`src/rtl/alu_result_scoreboard.sv`:
```
// In-order scoreboard: expected ALU results are queued and compared against each
// result announced by a rising edge of i_alu_res_valid. Optional macro ALU_SB_FIRST_FAIL_EN.
module alu_result_scoreboard #(
  parameter int unsigned DEPTH  = 8,
  parameter int unsigned DATA_W = 32,
  parameter int unsigned CNT_W  = 16
) (
  input  logic                       i_clk,
  input  logic                       i_rst_n,
  input  logic                       i_exp_valid,
  input  logic [DATA_W-1:0]          i_exp_result,
  output logic                       o_exp_ready,
  input  logic                       i_alu_res_valid,
  input  logic [DATA_W-1:0]          i_alu_result,
  output logic [$clog2(DEPTH):0]     o_pending,
  output logic [CNT_W-1:0]           o_pass_cnt,
  output logic [CNT_W-1:0]           o_fail_cnt,
  output logic                       o_match,
  output logic                       o_mismatch,
  output logic                       o_overflow,
  output logic                       o_underflow,
  output logic                       o_idle,
  output logic [DATA_W-1:0]          o_ff_exp,
  output logic [DATA_W-1:0]          o_ff_act,
  output logic [CNT_W-1:0]           o_ff_idx
);

  localparam int unsigned PTR_W = $clog2(DEPTH);
  localparam int unsigned OCC_W = PTR_W + 1;
  localparam logic [CNT_W-1:0] CNT_MAX = '1;

  logic [DATA_W-1:0] mem [DEPTH];
  logic [PTR_W-1:0]  wr_ptr;
  logic [PTR_W-1:0]  rd_ptr;
  logic              rv_q;

  logic              res_evt_c;
  logic              push_c;
  logic              pop_c;
  logic              hit_c;
  logic [OCC_W-1:0]  occ_nxt_c;

  // A result is signalled only by a low-to-high transition of the valid level.
  assign res_evt_c = i_alu_res_valid & ~rv_q;
  assign push_c    = i_exp_valid & o_exp_ready;
  assign pop_c     = res_evt_c & (o_pending != '0);
  assign hit_c     = (mem[rd_ptr] == i_alu_result);

  always_comb begin
    occ_nxt_c = o_pending;
    if (push_c && !pop_c)      occ_nxt_c = o_pending + OCC_W'(1);
    else if (pop_c && !push_c) occ_nxt_c = o_pending - OCC_W'(1);
  end

  // Storage needs no reset; pointers define validity.
  always_ff @(posedge i_clk) begin
    if (push_c) mem[wr_ptr] <= i_exp_result;
  end

  always_ff @(posedge i_clk) begin
    if (!i_rst_n) begin
      rv_q        <= 1'b1;
      wr_ptr      <= '0;
      rd_ptr      <= '0;
      o_pending   <= '0;
      o_exp_ready <= 1'b1;
      o_idle      <= 1'b1;
      o_pass_cnt  <= '0;
      o_fail_cnt  <= '0;
      o_match     <= 1'b0;
      o_mismatch  <= 1'b0;
      o_overflow  <= 1'b0;
      o_underflow <= 1'b0;
    end else begin
      rv_q        <= i_alu_res_valid;
      o_pending   <= occ_nxt_c;
      o_exp_ready <= (occ_nxt_c < OCC_W'(DEPTH));
      o_idle      <= (occ_nxt_c == '0);
      o_match     <= pop_c & hit_c;
      o_mismatch  <= pop_c & ~hit_c;
      if (push_c) wr_ptr <= wr_ptr + PTR_W'(1);
      if (pop_c)  rd_ptr <= rd_ptr + PTR_W'(1);
      if (i_exp_valid && !o_exp_ready)       o_overflow  <= 1'b1;
      if (res_evt_c && (o_pending == '0))    o_underflow <= 1'b1;
      // Counters saturate rather than wrap.
      if (pop_c && hit_c && (o_pass_cnt != CNT_MAX))  o_pass_cnt <= o_pass_cnt + CNT_W'(1);
      if (pop_c && !hit_c && (o_fail_cnt != CNT_MAX)) o_fail_cnt <= o_fail_cnt + CNT_W'(1);
    end
  end

`ifdef ALU_SB_FIRST_FAIL_EN
  logic ff_seen;

  // Capture only the first mismatch after reset.
  always_ff @(posedge i_clk) begin
    if (!i_rst_n) begin
      ff_seen  <= 1'b0;
      o_ff_exp <= '0;
      o_ff_act <= '0;
      o_ff_idx <= '0;
    end else if (pop_c && !hit_c && !ff_seen) begin
      ff_seen  <= 1'b1;
      o_ff_exp <= mem[rd_ptr];
      o_ff_act <= i_alu_result;
      o_ff_idx <= CNT_W'(o_pass_cnt + o_fail_cnt);
    end
  end
`else
  assign o_ff_exp = '0;
  assign o_ff_act = '0;
  assign o_ff_idx = '0;
`endif

endmodule

```
`config.mk`:
```
export PLATFORM = ihp-sg13g2
export DESIGN_NAME = alu_result_scoreboard
export DESIGN_NICKNAME = d
export VERILOG_FILES = /design/src/rtl/alu_result_scoreboard.sv
export SDC_FILE = /design/constraint.sdc
export NUM_CORES = 1
export LEC_CHECK = 0
export BUFFER_PORTS_ARGS = -buffer_cell sg13g2_buf_2
export CORE_ASPECT_RATIO = 0.5
export CORE_UTILIZATION = 58
export DETAILED_ROUTE_END_ITERATION = 6
export GPL_TIMING_DRIVEN = 0
export PLACE_DENSITY = 0.85
export SKIP_LAST_GASP = 1
export SYNTH_ARGS = -nofsm -noshare
export SYNTH_HDL_FRONTEND = slang
export SYNTH_SLANG_ARGS = --single-unit
```
`constraint.sdc`:
```
create_clock -name i_clk -period 2.3 [get_ports i_clk]
set_input_delay 0.23 -clock i_clk [delete_from_list [all_inputs] [get_ports i_clk]]
set_output_delay 0.23 -clock i_clk [all_outputs]
set_load 0.01 [all_outputs]
```
Word level (Yosys, flattened, before mapping)
Memories as Yosys holds them, arrays and structs flattened. A register that Yosys moved wholly into a read port is not among the register bits. Index checks and enable logic that the tools add are counted.

Register bits: 49. Logic and storage cells: 51. Output and inout port bits: 122. Memories: 1. RAM bits: 256. Input bits: 68.

Memories: mem (words 8, bits a word 32, read ports 1, clocked after Yosys merged registers in 1, wr ports 1, line 32) `logic [DATA_W-1:0] mem [DEPTH];`.

Equality and inequality tests: 3. Reduce and logical (&&, ||, !) cells: 15. Multiplexer cells: 6. Bitwise operators: 7. Magnitude comparators: 1. Add/sub/neg operators: 6.

Operator list (number): $add A16 B1 Y16 const B (2); $eq A32 B32 Y1 (1); $ne A16 B16 Y1 const B (2); $logic_and A1 B1 Y1 (8); $logic_not A4 Y1 (2); $mux W4 (2); $add A3 B1 Y3 const B (2); $mux W3 (2); $and A1 B1 Y1 (5); $add A4 B1 Y4 const B (1); $logic_not A1 Y1 (4); $lt A4 B4 Y1 const B (1); $reduce_bool A4 Y1 (1); $sub A4 B1 Y4 const B (1); $mux W1 (2); $not A1 Y1 (2).

Depth between registers and ports, before layout
Gate-level depths: netlist (run 1).

Depth in word-level cells: 7. Depth in mapped cells: 13. Mapped depth without buffers: 8.

Worst setup path before layout (run 1)
OpenSTA, ideal clock, no wires.

Kind: reg2reg. Start point: register (tool-made name). End point: register o_pass_cnt[10]. Stages on the path, launching flop included: 14. Period minus slack after synthesis: 1.875 ns. Buffers on the path: 5. Arrival: 1.754 ns. Library setup time: 0.122 ns. Required time: 2.178 ns. Setup slack: 0.425 ns. Path through: dfrbpq_1 buf_8 buf_16 buf_16 mux2_1 mux4_1 xnor2_1 nand4_1 nor4_2 nand2_2 buf_8 buf_8 nor3_2 mux2_1.

RTL lines: to (signal assigned) (line 86) `if (pop_c && hit_c && (o_pass_cnt != CNT_MAX)) o_pass_cnt <= o_pass_cnt + CNT_W'(1);`; to (decl) (line 16) `output logic [CNT_W-1:0] o_pass_cnt,`.

==> results of run 1 <==
[sequential cells by signal (all words and copies together) (netlist names), named ones only]
name and flops:
mem 256, o_exp_ready 1, o_fail_cnt 16, o_idle 1, o_match 1, o_mismatch 1
o_overflow 1, o_pass_cnt 16, o_pending 4, o_underflow 1, rd_ptr 3, rv_q 1
wr_ptr 3
[metal layers]
metal   wire (microns)  global-route usage (%)
Metal5              20                       0
Metal2           32300                    29.1
Metal3           24800                    18.1
Metal4            1850                   0.176
[through the flow]
stage	total power, W	cells	instance area, sq um	hold WS (ns)	TNS (ns)
after floorplan	0.0100	1525	30500	0.287	0
after global placement	0.0103	1601	31200	0.274	-6.06
after detailed placement	0.0104	1660	31600	0.279	-52.24
after CTS	0.0152	1731	34700	0.124	-3.66
after global routing	0.0156	1740	34900	0.143	-7.81
final	0.0152	1740	34900	0.151	-3.23
[repair_timing]
item	in CTS	in global routing
gates cloned	0	0
hold buffers	0	0
gates resized for setup	91	21
endpoints found under the hold margin	0	0
endpoints found under the setup margin	34	57
pin swaps	38	23
setup buffers	44	13
[synthesized netlist by cell type (all sizes together)]
master and number:
mux2 335, dfrbpq 308, buf 183, mux4 56, nor2 50, xnor2 37
and2 29, nand4 20, a21oi 16, nand2 16, nand3 16, nor3 16
inv 13, and4 8, nor4 8, xor2 6, a21o 5, nand2b 3
o21ai 3, a221oi 2, and3 2, or2 2, or3 2, nor2b 1
tiehi 1, tielo 1
[kinds of logic (layout without fill, tap and decap cells)]
logic type             after synthesis  after routing  synth area share [%]
flip-flops                         308            308                  54.5
other                                2            388                0.0525
AND/OR/NAND/NOR                    173            173                  5.95
buffers and inverters              196            411                  6.54
AO/OA/AOI/OAI                       26             26                 0.977
multiplexers                       391            391                  29.7
XOR/XNOR                            43             43                  2.26
[layout make-up]
type	count	share of cell area (%)
buffer	181	5.16
clock buffer	49	6.36
clock inverter	1	0.0312
inverter	13	0.203
multi-input combinational	633	31.0
sequential	308	43.2
tie	388	8.06
timing repair buffer	167	5.99
[how the worst max path moves through the flow]
stage | slack, ns | cells after the start | startpoint | to
detailed placement | -1.89 | 18 | flop | o_pass_cnt[9]
global placement | -0.28 | 12 | flop | o_pass_cnt[6]
CTS | -0.20 | 17 | flop | o_pass_cnt[5]
floorplan | 0.42 | 13 | flop | o_pass_cnt[10]
finish | -0.16 | 18 | flop | o_pass_cnt[9]
global route | -0.30 | 18 | flop | o_pass_cnt[9]
[power breakdown]
group          internal, W  switching, W
sequential         0.00855      0.000353
clock              0.00310       0.00161
combinational     0.000969      0.000640
total               0.0126       0.00260
==> summary.log, run 1 <==
[run_status] run status finished with violations
[run_status] violations in the final reports negative setup slack
[sta] Max Clk Rate 0.406 GHz
[global_route] number of global-route vias before repair 10.5k
[layout] total area of multi-input combinational cells 10800 sq um
[cts] clk root buf buf_16
[setup_path] worst endpoint required time 2.44 ns
[setup_path] Critical Path Most Common Cell buf_16
[sta] final critical-path setup slack -0.164 ns
[global_route] first-pass GRT wire length 85800 microns
[global_route] GRT overflow 0
[setup_path] worst-path fanout max 7
[cts] H-tree levels 3
[synth] Avg Inst Size Synth 24.3 sq um
[setup_path] classification of the worst setup path flop to flop
[synth] area share of the leading cell type in the synthesized netlist 54.5%
[drt] post-detailed-route via-to-cell ratio 5.75
[layout] most frequent standard cell in the layout excluding fill and tap cells mux2_1
[placed_design] Final HPWL DP 44100 microns
[sta] Final Hold Vio Count 0
[placed_design] Post-Place Setup Slack -1.89 ns
[synth] cells taking the most area after synthesis dfrbpq_1 55%, mux2_1 22%, mux4_1 7.7%
[setup_path] family of cells with the greatest summed delay on the critical path buffers and inverters
[layout] share of layout cells above drive strength 1 12.2%
[drt] total DRC errors in the routed layout 0
[sta] unrepaired setup endpoints after global routing yes
[setup_path] critical path cell sequence buf_8 > buf_16 > buf_8 > buf_16 > buf_16 > buf_1 > mux4_1 > mux2_1 > xnor2_1 > nand4_1 > nor4_2 > buf_2 > nand2_2 > buf_8 > buf_16 > buf_16 > nor3_2 > mux2_1
[worst_hold_path] class of the tightest hold or removal check primary input to flop
[pwr] leakage dissipation 1030 nW
[drt] post-detailed-routing wire length 59000 microns
[sta] clock period minus final worst setup slack 2.46 ns
[flow_run] max-cap violations 0
[die] vertical die dimension 189 microns
[layout] number of antenna cells inserted 0
[global_route] maximum number of pins on one net before global-route repair 9
[sta] setup-violating endpoint count in the final report 31
[synth] synthesized instance count 1139
[setup_path] depth of the worst register-to-register path 18
[synth] flops & latches, synth 308
[die] Initial Utilization 59.4%
[layout] Finished Core Util 75.0%
[setup_path] largest incremental delay on the critical path 0.27 ns
[drt] antenna violation net count after detailed routing 0
[layout] most frequent cells in the layout 335 x mux2_1, 308 x tiehi, 307 x dfrbpq_1, 210 x buf_1, 87 x buf_2
[pwr] total power divided by cell area 436 nW/um^2
[synth] cell type with the largest total area after synthesis dfrbpq_1
[global_route] number of antenna violations at the first check in global routing 0
[cts] Max Buffers Root-to-Sink 3
[drt] Vias 10.0k
[layout] Filler Cell Count 1736
[worst_hold_path] startpoint of the tightest hold check path i_alu_res_valid
[setup_path] Critical Path Start Type flop
[placed_design] GPL Wtd Cong 0.540
[sta] number of max-fanout violations in the final report 0
[drt] Avg WL per Cell 33.9 microns
[synth] synthesis warning total 1
[cts] Worst-Skew Late Latency 0.27 ns
[worst_hold_path] Hold Path Stages 2
[cts] TritonCTS clock tree done
[die] io pins 190
[die] total number of placement rows 40
[cts] number of buffers added by the clock tree synthesis step 48
[setup_path] arrival time of the worst setup path 2.61 ns
[cts] clock sink total 308
[sta] post-route fraction of the period consumed by the critical path 107%
[synth] sequential element share of the synthesized area 54.5%
[setup_path] Critical R2R Capture o_pass_cnt[9]
[layout] FF/Latch Area 15100 sq um
[sta] normalized max-slew margin 68.3%
[die] Die Outline Area 65100 sq um
[setup_path] crit path buf inv count 10
[synth] Post-Synthesis Cell Area 27700 sq um
[sta] slew at the pin closest to its max-slew limit 0.795 ns
[die] Core Footprint 46600 sq um
[sta] largest clock skew in the final design 0.00836 ns
[setup_path] Critical Path Sink Type flop
[die] TAP cells 0
[cts] clock-pin slew on the worst setup and hold paths 0.02 ns
[placed_design] port bufs 76
[drt] first-pass detailed-route iteration total 5
[layout] area overhead of the layout relative to synthesis 26.3%
[sta] Max Slew Vio Count 0
[drt] iteration-0 DRC count of the detailed router 566
[layout] final-stage net count 1808
[setup_path] Max stage delay cell, worst path nand4_1
[synth] number of distinct library cell variants in the gate-level netlist after synthesis 35
[setup_path] worst setup slack for register-to-register paths -0.16 ns
[pwr] Peak VDD IR 5.70 mV
[worst_hold_path] Hold Path Sink rv_q
[die] Die Width 344 microns
[global_route] overall fraction of global-route tracks in use 11.6%
(Power assumes the default switching activity.)
==> inputs of run 2 (changes only) <==
Settings changed: HOLD_SLACK_MARGIN set to 0.05, PLACE_DENSITY 0.85 to 0.82.
==> summary.log, run 2 (synthesis gave the netlist of run 1 again) <==
[cts] Worst-Skew Late Latency 0.27 ns
[cts] clk root buf buf_16
[global_route] number of antenna violations at the first check in global routing 0
[die] vertical die dimension 189 microns
[global_route] overall fraction of global-route tracks in use 11.4%
[sta] final critical-path setup slack -0.195 ns
[sta] setup-violating endpoint count in the final report 33
[pwr] power share of the clock group 30.9%
[drt] antenna violation net count after detailed routing 0
[drt] Vias 9909
[die] TAP cells 0
[setup_path] arrival time of the worst setup path 2.64 ns
[layout] final-stage net count 1802
[global_route] GRT overflow 0
[die] io pins 190
[setup_path] Critical Path Sink Type flop
[sta] normalized max-slew margin 62.9%
[cts] clock sink total 308
[cts] TritonCTS clock tree done
[setup_path] classification of the worst setup path flop to flop
[worst_hold_path] class of the tightest hold or removal check primary input to flop
[die] Die Width 344 microns
[layout] number of flip-flops under the largest register name 256
[pwr] share of total power in sequential cells 58.6%
[sta] unrepaired setup endpoints after global routing yes
[cts] hold-fix buffer count after cts 0
[cts] number of buffers added by the clock tree synthesis step 48
[sta] Final Hold Vio Count 0
[global_route] most heavily used metal layer in global routing Metal2
[worst_hold_path] Hold Path Stages 2
[sta] post-route fraction of the period consumed by the critical path 108%
[pwr] fraction of power spent switching nets 16.8%
[global_route] maximum number of pins on one net before global-route repair 9
[setup_path] Critical Path Start Type flop
[layout] number of antenna cells inserted 0
[layout] area overhead of the layout relative to synthesis 25.6%
[drt] post-detailed-route via-to-cell ratio 5.71
[drt] Metal3 Routed Length 25400 microns
[cts] clock-pin slew on the worst setup and hold paths 0.02 ns
[global_route] GR Util Metal2 27.7%
[setup_path] worst-path fanout max 8
[drt] total DRC errors in the routed layout 0
[layout] most frequent standard cell in the layout excluding fill and tap cells mux2_1
[drt] post-detailed-routing wire length 57600 microns
[placed_design] Post-Place Setup Slack -1.89 ns
[sta] slew at the pin closest to its max-slew limit 0.929 ns
[die] Die Outline Area 65100 sq um
[global_route] GR Util Metal3 18.6%
[placed_design] number of placed instances with taps included 1660
[layout] largest reg by FF count mem
[sta] Max Clk Rate 0.401 GHz
[placed_design] Final HPWL DP 43500 microns
[setup_path] critical path cell sequence buf_8 > buf_8 > buf_2 > mux2_1 > mux4_1 > xnor2_1 > nand4_1 > nor4_2 > buf_8 > nand2_2 > buf_16 > buf_16 > buf_16 > nor3_2 > mux2_1
[drt] iteration-0 DRC count of the detailed router 474
[global_route] Metal4 track demand over resource 0.0717%
[pwr] switching power of the nets 0.00255 W
[drt] Metal4 wire len 1530 microns
[global_route] first-pass GRT wire length 83900 microns
[die] total number of placement rows 40
[placed_design] port bufs 76
[drt] first-pass detailed-route iteration total 4
[setup_path] worst endpoint required time 2.45 ns
[sta] largest clock skew in the final design 0.00679 ns
[run_status] run status finished with violations
[pwr] combinational fraction of design power 10.5%
[sta] clock period minus final worst setup slack 2.50 ns
[die] Initial Utilization 59.4%
[pwr] leakage dissipation 1020 nW
[layout] biggest regs mem x256, o_fail_cnt x16, o_pass_cnt x16
[drt] wire length the detailed router placed on Metal2 30600 microns
[run_status] violations in the final reports negative setup slack
[sta] final setup TNS -4.78 ns
[setup_path] depth of the worst register-to-register path 15
[cts] Max Buffers Root-to-Sink 3
[die] Core Footprint 46600 sq um
[placed_design] GPL Wtd Cong 0.525
[layout] most frequent cells in the layout 335 x mux2_1, 308 x dfrbpq_1, 308 x tiehi, 209 x buf_1, 81 x buf_2
[sta] Max Slew Vio Count 0
[cts] H-tree levels 3
[setup_path] largest incremental delay on the critical path 0.23 ns
[layout] share of layout cells above drive strength 1 11.8%
[setup_path] Max stage delay cell, worst path nor4_2
[pwr] Peak VDD IR 3.82 mV
[global_route] number of global-route vias before repair 10.4k
[flow_run] max-cap violations 0
[layout] final std cells w/o fill 1734
[drt] Avg WL per Cell 33.2 microns
[sta] number of max-fanout violations in the final report 0
[pwr] total power divided by cell area 437 nW/um^2
[pwr] cell-internal power 0.0126 W
## run 2: layout make-up
| cell class | count | area [sq um] |
|---|---|---|
| Tie cell | 388 | 2820 |
| Multi-Input combinational cell | 633 | 10800 |
| Clock buffer | 49 | 2220 |
| Timing Repair Buffer | 160 | 1940 |
| Fill cell | 1796 | 11900 |
| Inverter | 13 | 70.8 |
| Clock inverter | 1 | 10.9 |
| Sequential cell | 308 | 15100 |
| Buffer | 182 | 1770 |
## run 2: timing repair
item                                    4_1_cts  5_1_grt
pin swaps                                    23       18
setup buffers                                19        7
gates resized for setup                      65       23
endpoints found under the hold margin         0        0
endpoints found under the setup margin       34       57
## run 2: worst max-delay path, delay by kind of cell, from the launching register on
kind                   cells  cell delay, ns
buffers and inverters      7            0.74
multiplexers               3            0.59
XOR/XNOR                   1            0.22
AND/OR/NAND/NOR            4            0.62
flip-flops                 1            0.19
## run 2: final timing paths
kind	from	end	slack (ns)
setup / recovery	flop	o_pass_cnt[10]	-0.20
hold / removal	i_alu_res_valid	rv_q	0.14
setup reg to reg	flop	o_pass_cnt[10]	-0.20
hold reg to reg	o_overflow	o_overflow	0.30
## run 2: layer usage
layer / up-vias / part of all wire (%)
Metal1: 5085 / -
Metal2: 4598 / 53
Metal4: 8 / 2.7
Metal5: - / 0.13
Metal3: 218 / 44
## run 2: through the flow
| stage | cell area [sq um] | hold slack (ns) | power (W) | utilization [%] |
|---|---|---|---|---|
| after floorplan | 30500 | 0.287 | 0.0100 | - |
| after global routing | 34700 | 0.126 | 0.0156 | 74.5 |
| after CTS | 34400 | 0.107 | 0.0151 | 73.8 |
| after detailed placement | 31600 | 0.293 | 0.0104 | 67.8 |
| final | 34700 | 0.145 | 0.0152 | 74.5 |
| after global placement | 31200 | 0.273 | 0.0103 | 66.9 |
## run 2: power by group through the flow
stage                     logic (W)  registers (W)  clock network [W]
after global routing        0.00171        0.00895            0.00490
after global placement      0.00144        0.00887                  0
after detailed placement    0.00150        0.00893                  0
after CTS                   0.00154        0.00888            0.00471
final                       0.00159        0.00889            0.00469
after floorplan             0.00122        0.00880                  0
